## src/rtl/diff_pkg.sv

```systemverilog
// ============================================================================
// Module  : diff_pkg
// Brief   : Shared types and helpers for the diff_counter button front end.
// Revision: 1.0 - initial release
// ============================================================================
`default_nettype none

package diff_pkg;

  localparam int CNT_W = 5;

  typedef enum logic [1:0] {
    IDLE       = 2'd0,
    CONFIRM_HI = 2'd1,
    HELD       = 2'd2,
    CONFIRM_LO = 2'd3
  } deb_state_e;

  // The display decoder takes the raw two's-complement bits as {sinal, diff}.
  function automatic logic [CNT_W-1:0] to_sm(input logic signed [CNT_W-1:0] count);
    return count;
  endfunction

endpackage

`default_nettype wire

```

## src/rtl/button_debounce.sv

```systemverilog
// ============================================================================
// Module  : button_debounce
// Brief   : 2-flop synchroniser plus debounce FSM; one pulse per accepted press.
// Revision: 1.0 - initial release
// ============================================================================
`default_nettype none

module button_debounce
  import diff_pkg::*;
#(
  parameter int DEBOUNCE_CYCLES = 4
) (
  input  logic clk,
  input  logic rst_n,
  input  logic raw,
  output logic press_pulse
);

  localparam int CW = $clog2(DEBOUNCE_CYCLES + 1);
  localparam logic [CW-1:0] CNT_LAST = CW'(DEBOUNCE_CYCLES - 1);

  logic          sync1_q, sync2_q;
  deb_state_e    state_q, state_d;
  logic [CW-1:0] cnt_q, cnt_d;
  logic          pulse_q, pulse_d;

  always_ff @(posedge clk) begin
    if (!rst_n) begin
      sync1_q <= 1'b0;
      sync2_q <= 1'b0;
      state_q <= IDLE;
      cnt_q   <= '0;
      pulse_q <= 1'b0;
    end else begin
      sync1_q <= raw;
      sync2_q <= sync1_q;
      state_q <= state_d;
      cnt_q   <= cnt_d;
      pulse_q <= pulse_d;
    end
  end

  always_comb begin
    state_d = state_q;
    cnt_d   = cnt_q;
    pulse_d = 1'b0;
    case (state_q)
      IDLE: begin
        if (sync2_q) begin
          state_d = CONFIRM_HI;
          cnt_d   = CW'(1);
        end
      end
      CONFIRM_HI: begin
        if (!sync2_q) begin
          state_d = IDLE;
          cnt_d   = '0;
        end else if (cnt_q >= CNT_LAST) begin
          state_d = HELD;
          cnt_d   = '0;
          pulse_d = 1'b1;
        end else begin
          cnt_d = cnt_q + CW'(1);
        end
      end
      HELD: begin
        if (!sync2_q) begin
          state_d = CONFIRM_LO;
          cnt_d   = CW'(1);
        end
      end
      CONFIRM_LO: begin
        if (sync2_q) begin
          state_d = HELD;
          cnt_d   = '0;
        end else if (cnt_q >= CNT_LAST) begin
          state_d = IDLE;
          cnt_d   = '0;
        end else begin
          cnt_d = cnt_q + CW'(1);
        end
      end
      default: begin
        state_d = IDLE;
        cnt_d   = '0;
      end
    endcase
  end

  assign press_pulse = pulse_q;

endmodule

`default_nettype wire

```

## src/rtl/diff_counter.sv

```systemverilog
// ============================================================================
// Module  : diff_counter
// Brief   : Saturating signed up/down count driven by two debounced buttons.
// Revision: 1.0 - initial release
// ============================================================================
`default_nettype none

module diff_counter
  import diff_pkg::*;
#(
  parameter int DEBOUNCE_CYCLES = 4,
  parameter int LIMIT           = 3
) (
  input  logic       clk,
  input  logic       rst_n,
  input  logic       btn_up,
  input  logic       btn_down,
  input  logic       clear,
  output logic [3:0] diff,
  output logic       sinal,
  output logic       at_max,
  output logic       at_min
);

  localparam logic signed [CNT_W-1:0] LIM_POS = CNT_W'(LIMIT);
  localparam logic signed [CNT_W-1:0] LIM_NEG = -LIM_POS;

  logic                    up_pulse, down_pulse;
  logic signed [CNT_W-1:0] count_q, count_d;
  logic                    at_max_q, at_min_q;

  button_debounce #(.DEBOUNCE_CYCLES(DEBOUNCE_CYCLES)) u_deb_up (
    .clk         (clk),
    .rst_n       (rst_n),
    .raw         (btn_up),
    .press_pulse (up_pulse)
  );

  button_debounce #(.DEBOUNCE_CYCLES(DEBOUNCE_CYCLES)) u_deb_down (
    .clk         (clk),
    .rst_n       (rst_n),
    .raw         (btn_down),
    .press_pulse (down_pulse)
  );

  // Clear wins over pulses; opposing pulses cancel; limits hold silently.
  always_comb begin
    count_d = count_q;
    if (clear) begin
      count_d = '0;
    end else if (up_pulse && down_pulse) begin
      count_d = count_q;
    end else if (up_pulse) begin
      if (count_q < LIM_POS) count_d = count_q + 5'sd1;
    end else if (down_pulse) begin
      if (count_q > LIM_NEG) count_d = count_q - 5'sd1;
    end
  end

  always_ff @(posedge clk) begin
    if (!rst_n) begin
      count_q  <= '0;
      at_max_q <= 1'b0;
      at_min_q <= 1'b0;
    end else begin
      count_q  <= count_d;
      at_max_q <= (count_d == LIM_POS);
      at_min_q <= (count_d == LIM_NEG);
    end
  end

  assign {sinal, diff} = to_sm(count_q);
  assign at_max        = at_max_q;
  assign at_min        = at_min_q;

endmodule

`default_nettype wire
```

## config.mk

```make
export PLATFORM = asap7
export DESIGN_NAME = diff_counter
export DESIGN_NICKNAME = d
export VERILOG_FILES = /design/src/rtl/diff_pkg.sv /design/src/rtl/button_debounce.sv /design/src/rtl/diff_counter.sv
export SDC_FILE = /design/constraint.sdc
export NUM_CORES = 1
export LEC_CHECK = 0
export BUFFER_PORTS_ARGS = -buffer_cell BUFx4_ASAP7_75t_R
export CORE_ASPECT_RATIO = 0.9
export CORE_MARGIN = 1.2
export CORE_UTILIZATION = 52
export CORNER = BC
export DETAILED_ROUTE_END_ITERATION = 10
export PLACE_DENSITY = 0.79
export SETUP_SLACK_MARGIN = 30.0
export SYNTH_ARGS = -nofsm -noshare
export SYNTH_HDL_FRONTEND = slang
export SYNTH_SLANG_ARGS = --single-unit
```

## constraint.sdc

```tcl
# times in ps, capacitances in fF
create_clock -name clk -period 160 [get_ports clk]
set_input_delay 8 -clock clk [delete_from_list [all_inputs] [get_ports clk]]
set_output_delay 8 -clock clk [all_outputs]
set_load 0.5 [all_outputs]
```

After elaboration in Yosys (flattened, before gate mapping)
Cells that the tools add are included.
{"block": "op_classes", "reduce_logical": 9, "mux": 34, "add_sub_neg": 4, "eq_ne": 16, "magnitude_cmp": 4}
{"op": "$mux W3", "n": 10}
{"op": "$mux W5", "n": 6}
{"op": "$mux W2", "n": 12}
{"op": "$pmux W3 S4", "n": 2}
{"op": "$pmux W2 S4", "n": 2}
{"op": "$eq A5 B3 Y1 const B", "n": 2}
{"op": "$eq A2 B2 Y1 const B", "n": 4}
{"op": "$reduce_and A4 Y1", "n": 2}
{"op": "$add A3 B1 Y3 const B", "n": 2}
{"op": "$ge A3 B2 Y1 const B", "n": 2}
{"op": "$ne A3 B1 Y1 const B", "n": 2}
{"op": "$ne A3 B3 Y1 const B", "n": 2}
{"op": "$reduce_and A3 Y1", "n": 2}
{"op": "$add A5 B2 Y5 const B", "n": 1}
{"op": "$gt A5 B3 Y1 const B", "n": 1}
{"op": "$lt A5 B3 Y1 const B", "n": 1}
{"op": "$sub A5 B2 Y5 const B", "n": 1}
{"op": "$eq A2 B1 Y1 const B", "n": 2}
{"op": "$logic_not A2 Y1", "n": 2}
{"op": "$ne A2 B1 Y1 const B", "n": 2}
{"op": "$ne A2 B2 Y1 const B", "n": 2}
{"op": "$reduce_and A2 Y1", "n": 2}
{"op": "$mux W1", "n": 2}
{"op": "$logic_and A1 B1 Y1", "n": 1}
{"block": "totals", "input_bits": 5, "ff_bits": 23, "word_cells": 80, "out_inout_bits": 7}

Longest topological paths before layout
Gate-level depths: netlist (run 1).
{"block": "logic_depth", "depth_word": 7, "ltp_mapped": 6, "mapped_depth_nobuf": 5}

Modules after synthesis
A second synthesis (run 1) with hierarchy kept.
{"block": "hier_totals", "hier_cells": 120, "hier_area_um2": 15.892}
{"module": "diff_counter", "seq_area_each_um2": 2.041, "cells_per_inst": 66, "area_each_um2": 7.990, "instances": 1}
{"module": "button_debounce", "seq_area_each_um2": 2.041, "cells_per_inst": 27, "area_each_um2": 3.951, "instances": 2}

Worst setup path after synthesis (run 1)
OpenSTA, ideal clock, no wires.
{"block": "synth_path", "path_kind": "reg-to-reg", "start": "register u_deb_down.pulse_q, in the netlist u_deb_down.press_pulse", "end": "register at_max_q, in the netlist at_max", "path_stages_with_launch": 6, "required_ps": 144.6, "setup_time_ps": 15.4, "t_arrival_ps": 160.9, "slack_ps": -16.2, "period_less_slack_ps": 176.2, "n_path_buf": 0, "path_cell_list": "DFFHQNx1 -> INVx1 -> OA211x2 -> OA211x2 -> AOI211x1 -> AND5x2"}
{"block": "synth_via", "elab_chain_cells": 5, "word_cells_on_any_way": 6, "classes_between": "eq/ne (1); mux (4); reduce/logical (1)"}
{"element": "start: declaration", "line_no": "button_debounce.sv:25", "rtl": "logic pulse_q, pulse_d;"}
{"element": "start signal: assignment", "line_no": "button_debounce.sv:39", "rtl": "pulse_q <= pulse_d;"}
{"element": "$mux W5", "line_no": "diff_counter.sv:55", "rtl": "end else if (down_pulse) begin"}
{"element": "$mux W5", "line_no": "diff_counter.sv:53", "rtl": "end else if (up_pulse) begin"}
{"element": "$mux W5 *", "line_no": "diff_counter.sv:51", "rtl": "end else if (up_pulse && down_pulse) begin"}
{"element": "$mux W5 *", "line_no": "diff_counter.sv:49", "rtl": "if (clear) begin"}
{"element": "$eq A5 B3 Y1 *", "line_no": "diff_counter.sv:67", "rtl": "at_max_q <= (count_d == LIM_POS);"}
{"element": "end signal: assignment", "line_no": "diff_counter.sv:67"}
{"element": "end: declaration", "line_no": "diff_counter.sv:30", "rtl": "logic at_max_q, at_min_q;"}
Mark *: on every way between the ends. The rest lies on a longest branch, timed or not.
A chain may end at the register's enable or synchronous reset.

Final worst setup path (run 1)
{"block": "layout_path", "start": "register count_q[2]", "end": "register at_max_q, in the netlist at_max"}
{"block": "layout_via", "elab_chain_cells": 7, "word_cells_on_any_way": 11, "classes_between": "add/sub (2); order compare (2); eq/ne (1); mux (6)"}
{"element": "start: declaration", "line_no": "diff_counter.sv:29", "rtl": "logic signed [CNT_W-1:0] count_q, count_d;"}
{"element": "start signal: assignment", "line_no": "diff_counter.sv:66", "rtl": "count_q <= count_d;"}
{"element": "$sub A5 B2 Y5 / $gt A5 B3 Y1 (equally long branches)", "line_no": "diff_counter.sv:56", "rtl": "if (count_q > LIM_NEG) count_d = count_q - 5'sd1;"}
{"element": "$mux W5", "line_no": "diff_counter.sv:56"}
{"element": "$mux W5", "line_no": "diff_counter.sv:55"}
{"element": "$mux W5", "line_no": "diff_counter.sv:53"}
{"element": "$mux W5 *", "line_no": "diff_counter.sv:51"}
{"element": "$mux W5 *", "line_no": "diff_counter.sv:49"}
{"element": "$eq A5 B3 Y1 *", "line_no": "diff_counter.sv:67"}
Marks and branches as above.

==> results of run 1 <==
-- area by class of cell --
cell class              instances  share of cell area
clock buffers                   4              0.0218
multi-input cells              72               0.413
well taps                      36              0.0505
inverters                      20              0.0526
repair buffers                 33               0.164
flip-flops and latches         21               0.299
-- metal layers --
metal / GRT usage / part of all wire / routed length, µm
M7: 0 / 0 / 0
M6: 0 / 0 / 0
M5: 0.0157 / 0.022 / 6
M4: 0.0236 / 0.11 / 30
M3: 0.108 / 0.49 / 136
M2: 0.124 / 0.38 / 105
-- cell families (layout without fill, tap and decap cells) --
logic type / count (synthesis) / in the layout / synth area share
buf+inv: 25 / 57 / 0.0977
flops: 21 / 21 / 0.384
xor+xnor: 7 / 7 / 0.0712
simple gates: 42 / 42 / 0.277
compound gates: 23 / 23 / 0.171
-- timing repair --
action / 4_1_cts / 5_1_grt
gates resized for setup: 4 / 13
pin swaps: 6 / 7
endpoints found under the hold margin: 8 / 0
hold buffers: 5 / 0
endpoints found under the setup margin: 12 / 12
setup buffers: 4 / 2
-- per-stage QoR --
| stage | setup WS (ps) | setup TNS [ps] | hold slack [ps] |
|---|---|---|---|
| final | -8.63 | -23.8 | 7.02 |
| after global routing | -11.7 | -42.5 | 6.49 |
| after CTS | -6.65 | -16.5 | 6.87 |
| after detailed placement | -12.3 | -38.2 | 27.8 |
| after global placement | -11.8 | -35.7 | 27.6 |
| after floorplan | -8.49 | -15.9 | 10.2 |
-- registers in the layout, summed over array words and instances, names as in the netlist --
name and flops:
count_q 5, u_deb_down.sync2_q 1, u_deb_up.state_q 2, u_deb_down.state_q 2, at_min 1, u_deb_up.sync2_q 1
u_deb_down.sync1_q 1, u_deb_up.cnt_q 2, u_deb_down.press_pulse 1, u_deb_up.sync1_q 1, at_max 1, u_deb_down.cnt_q 2
u_deb_up.press_pulse 1
-- synth_stat cells (all sizes together) --
library cell,instances,area share
AND2,7,0.038
AND3,8,0.051
AND4,6,0.039
AND5,3,0.033
AO21,2,0.011
AO211,1,0.015
AO22,2,0.016
AO32,2,0.015
AOI21,2,0.015
AOI211,1,0.011
BUF,5,0.037
DFFHQN,21,0.38
INV,20,0.061
NAND2,4,0.026
NOR2,4,0.022
NOR3,2,0.020
OA21,7,0.045
OA211,4,0.029
OAI21,2,0.015
OR2,2,0.011
OR3,3,0.016
OR4,2,0.013
OR5,1,0.0073
XNOR2,3,0.031
XOR2,4,0.040
-- final timing paths --
| path | startpoint | end | slack [ps] | depth (start not counted) |
|---|---|---|---|---|
| max | count_q[2] | at_max | -9 | 5 |
| min | clear | count_q[3] | 7 | 3 |
| max reg2reg | count_q[2] | at_max | -9 | 5 |
| min reg2reg | u_deb_down.sync1_q | u_deb_down.sync2_q | 42 | 2 |
-- power breakdown --
group	switching [µW]	leakage, µW	internal (µW)
Sequential	2.46	0.00372	200
Combinational	9.72	0.0113	11.8
Clock	64.2	0.000359	68.0
-- tightest hold or removal path: cells and delay by family --
family / cells / cell delay [ps]
AND/OR/NAND/NOR: 1 / 17
buffers and inverters: 2 / 31
==> flow_summary_export.csv, run 1 <==
group,metric,value,unit
power_and_ir_drop,leakagePower,0.0154,µW
clock_network,cts_buffers,3,
routing,routedWlPerCell,1.50,µm
routing,drt_iter0_drc,9,
timing,period_share,1.05,
clock_network,insertion_delay,35,ps
final_layout,drive_gt1_frac,0.560,
die,start_util,0.569,
power_and_ir_drop,p_per_area,17100,mW/mm²
synthesis,synth_cells,118,
critical_path,worstPathRequired,189,ps
final_layout,register_area,6.21,µm²
critical_path,crit_path_end_kind,"register",
routing,antenna_left,0,
critical_path,critical-path-top-delay-family,"compound AO/OA/AOI/OAI gates",
critical_path,cp_data_arrival_time,198,ps
critical_path,cpMaxStageDelayCell,"DFFHQNx2",
timing,worst_pin_slew,42.8,ps
power_and_ir_drop,power.total,356,µW
timing,slew_headroom,0.866,
critical_path,crit_type,"register to register",
global_routing,grt_max_degree,21,
synthesis,ys_warn_count,1,
routing,drc,0,
critical_path,path_max_fanout,4,
placement,placed_cells,171,
final_layout,antenna_cells,0,
timing,setup_violations,5,
critical_path,path_buf_inv,0,
placement,port_buffers,11,
critical_path,max_stage_delay,55,ps
die,die_w,8.24,µm
die,die-height,7.66,µm
critical_path,worstPathCellList,"NOR2x2, OA211x2, OA211x2, AOI211x1, AND5x2",
final_layout,final_cell_mix,"DFFHQNx1 (15), INVx1 (13), BUFx3 (12)",
final_layout,area_delta_synth_final,30.1,%
die,io_pins,12,
global_routing,grt_usage,0.0555,
die,row_count,18,
final_layout,final_common_cell,"DFFHQNx1",
final_layout,multiInputGateArea,8.57,µm²
global_routing,grt-ovfl-total,0,
timing,finalMaxSlewViolations,0,
routing,num_vias,1152,
power_and_ir_drop,peakVddDrop,9.70,mV
timing,skew,2.57,ps
clock_network,cts_tree,"built",
critical_path,crit_path_start_kind,"register",
final_layout,final_area,20.8,µm²
routing,viasPerCell,6.19,
synthesis,ys_seq_elements,21,
synthesis,syn_area_per_cell,0.135,µm²
synthesis,syn_area,16.0,µm²
timing,hold_viol_final,0,
clock_network,htree_levels,1,
routing,routed_wl,279,µm
outcome,violations,"negative setup slack",
clock_network,max-clock-path-buffers,2,
outcome,status,"finished with violations",
run,cap_viol_max_count,0,
timing,max_freq,5930,MHz
synthesis,synth_fp_nets,123,
routing,drt-pass1-iter-count,2,
timing,worst_slack,-8.63,ps
final_layout,fillers,117,
timing,timing.final.crit_period,169,ps
min_path,hold_class,"input port to register",
die,dieArea,63.1,µm²
critical_path,cp_common_cell,"OA211x2",
final_layout,final_util,0.740,
clock_network,cts.clk_slew.worst_paths,28,ps
clock_network,cts.sinks,21,
global_routing,grt_pass1_wl,462,µm
final_layout,layout.cells.non_filler,186,
placement,placed_area,19.0,µm²
placement,place_congestion,0.557,
clock_network,cts_root_buffer,"BUFx2",
die,coreArea,28.1,µm²
timing,rsz0062_at_grt,"yes",
final_layout,nets,156,
synthesis,ys_types,33,
global_routing,grt_pass1_vias,1078,
synthesis,yosysSeqAreaShare,0.384,
placement,hpwlAfterDp,200,µm
(Power assumes the default switching activity.)
==> inputs of run 2 (changes only) <==
--- a/config.mk
+++ b/config.mk
@@ -5,10 +5,11 @@
 export SDC_FILE = /design/constraint.sdc
 export NUM_CORES = 1
 export LEC_CHECK = 0
+export ABC_AREA = 1
 export BUFFER_PORTS_ARGS = -buffer_cell BUFx4_ASAP7_75t_R
 export CORE_ASPECT_RATIO = 0.9
 export CORE_MARGIN = 1.2
-export CORE_UTILIZATION = 52
+export CORE_UTILIZATION = 55
 export CORNER = BC
 export DETAILED_ROUTE_END_ITERATION = 10
 export PLACE_DENSITY = 0.79
==> constraint.sdc (replaced) <==
# times in ps, capacitances in fF
create_clock -name clk -period 190 [get_ports clk]
set_input_delay 9.5 -clock clk [delete_from_list [all_inputs] [get_ports clk]]
set_output_delay 9.5 -clock clk [all_outputs]
set_load 0.5 [all_outputs]
==> flow_summary_export.csv, run 2 <==
group,metric,value,unit
global_routing,grt_max_degree,12,
critical_path,rrSetupSlack,18,ps
synthesis,ys_warn_count,1,
routing,viasPerCell,5.33,
timing,slew_headroom,0.846,
clock_network,cts_tree,"built",
power_and_ir_drop,p_per_area,12900,mW/mm²
final_layout,area_delta_synth_final,19.9,%
timing,setup_tns,0,ps
clock_network,cts_root_buffer,"BUFx2",
synthesis,synth_cells,140,
clock_network,cts.clk_slew.worst_paths,25,ps
final_layout,nets,171,
global_routing,grt_pass1_vias,1086,
power_and_ir_drop,leakagePower,0.0141,µW
min_path,hp-start,"btn_down",
critical_path,worstPathRequired,218,ps
die,io_pins,12,
synthesis,yosysSeqAreaShare,0.352,
timing,max_freq,5820,MHz
clock_network,max-clock-path-buffers,2,
routing,antenna_left,0,
placement,place_congestion,0.463,
outcome,status,"finished, final reports clean",
placement,hpwlAfterDp,211,µm
die,row_count,19,
die,dieArea,64.4,µm²
synthesis,syn_area,17.4,µm²
global_routing,grt_pass1_wl,450,µm
die,coreArea,29.9,µm²
routing,num_vias,1083,
clock_network,cts.sinks,21,
final_layout,top_register,"count_q",
routing,routed_wl,256,µm
synthesis,ys_types,26,
synthesis,ys.flop_type,"DFFHQNx1",
synthesis,ys_seq_elements,21,
timing,skew,2.18,ps
timing,hold_viol_final,0,
final_layout,largest_register_ffs,5,
synthesis,synth_top_cell_area_share,0.352,
timing,rsz0062_at_grt,"yes",
critical_path,cp_data_arrival_time,200,ps
critical_path,crit_path_end_kind,"register",
routing,drt-pass1-iter-count,2,
timing,worst_pin_slew,49.3,ps
die,start_util,0.581,
timing,timing.final.crit_period,172,ps
critical_path,crit_type,"register to register",
clock_network,htree_levels,1,
final_layout,final_cell_mix,"INVx1 (23), NAND2x1 (17), DFFHQNx1 (17)",
final_layout,final_common_cell,"INVx1",
synthesis,syn_area_per_cell,0.124,µm²
final_layout,layout.cells.non_filler,203,
critical_path,crit_path_start_kind,"register",
global_routing,grt_usage,0.0551,
synthesis,yosysMostFrequentCell,"INVx1",
synthesis,synth_common_cells,"INVx1 (24), DFFHQNx1 (21), NAND2x1 (17), NOR2x1 (12), AOI21x1 (10)",
synthesis,yosysTopAreaCell,"DFFHQNx1",
synthesis,synth_fp_nets,145,
die,die_w,8.33,µm
power_and_ir_drop,peakVddDrop,4.58,mV
routing,drt_iter0_drc,4,
timing,setup_violations,0,
synthesis,async_reset_ff_frac,0,
critical_path,path_max_fanout,5,
min_path,hold_class,"input port to register",
final_layout,antenna_cells,0,
clock_network,insertion_delay,35,ps
placement,placed_cells,190,
placement,port_buffers,11,
die,die-height,7.73,µm
timing,finalMaxSlewViolations,0,
timing,holdWs,1.11,ps
run,cap_viol_max_count,0,
final_layout,drive_gt1_frac,0.412,
critical_path,r2r-start,"count_q[3]",
routing,drc,0,
synthesis,synth_area_leaders,"DFFHQNx1 (35%), NAND2x1 (8.5%), AOI21x1 (6.7%), INVx1 (6.0%), NOR2x1 (6.0%)",
critical_path,cp-startpoint,"count_q[3]",
timing,period_share,0.905,
clock_network,cts_buffers,3,
global_routing,grt-ovfl-total,0,
routing,routedWlPerCell,1.26,µm
## run 2: changes by cell type in the layout (fill, tap and decap cells not counted), sizes merged, moves of 3 or more
cell   previous run  this run
AND3              8         2
AND5              3         0
AOI21             2        10
BUF              37        30
INV              20        29
NAND2             4        20
NOR2              4        17
OA21              7         2
OAI21             2         7
OR3               3         0
## run 2: cell families (layout without fill, tap and decap cells)
kind of cell,Yosys count,count (layout),synth area share
buffers and inverters,34,59,0.112
AND/OR/NAND/NOR,56,56,0.336
flip-flops,21,21,0.352
XOR/XNOR,4,4,0.0369
AO/OA/AOI/OAI,25,25,0.163
## run 2: final timing paths
check | end | cells past startpoint
worst max-delay path | at_max | 8
worst min-delay path | u_deb_down.sync1_q | 3
worst max register to register | at_max | 8
worst min register to register | u_deb_up.sync2_q | 1
## run 2: where the power goes
part           switching [µW]  leakage [µW]  total, µW  internal [µW]
logic                    9.12        0.0103       19.4           10.3
registers                1.89       0.00363        170            168
clock network            50.3      0.000174       78.5           28.2
total                    61.3        0.0141        268            207
## run 2: metal layers
layer  track usage  share of wire  vias to the layer above  wire length, µm
M1               -              -                      476                -
M2          0.0973           0.34                      556               88
M3           0.132           0.58                       39              149
M4          0.0149          0.039                       12               10
M5          0.0210          0.027                        0                7
M6               0              0                        0                0
M7               0              0                        -                0
## run 2: what timing repair did
| action | CTS | global route |
|---|---|---|
| endpoints found under the hold margin | 8 | 1 |
| pin swaps | 2 | 3 |
| gates resized for setup | 2 | 0 |
| setup buffers | 0 | 3 |
| hold buffers | 5 | 1 |
| endpoints found under the setup margin | 5 | 5 |
## run 2: area by class of cell
cell class	instances	area [µm²]
tap	38	1.11
clock buffer	4	0.292
timing repair buffer	26	2.46
fill	165	9.07
sequential	21	6.18
multi-input combinational	85	9.43
inverter	29	1.37
## run 2: stage by stage
step,total power [µW],utilization,instance area (µm²),worst slack (ps)
after floorplan,189,-,17.6,22.4
after global placement,193,0.661,19.8,13.2
after detailed placement,193,0.661,19.8,9.65
after CTS,268,0.684,20.5,18.1
after global routing,274,0.697,20.8,11.0
final,268,0.697,20.8,18.1
## run 2: critical path: stages (launching register included)
cell,delay (ps)
DFFHQNx2,54
NOR3x2,16
OAI21x1,24
OAI21x1,13
OAI21x1,18
NOR2x2,13
NOR2x2,10
NAND2x2,8
NOR2x2,6
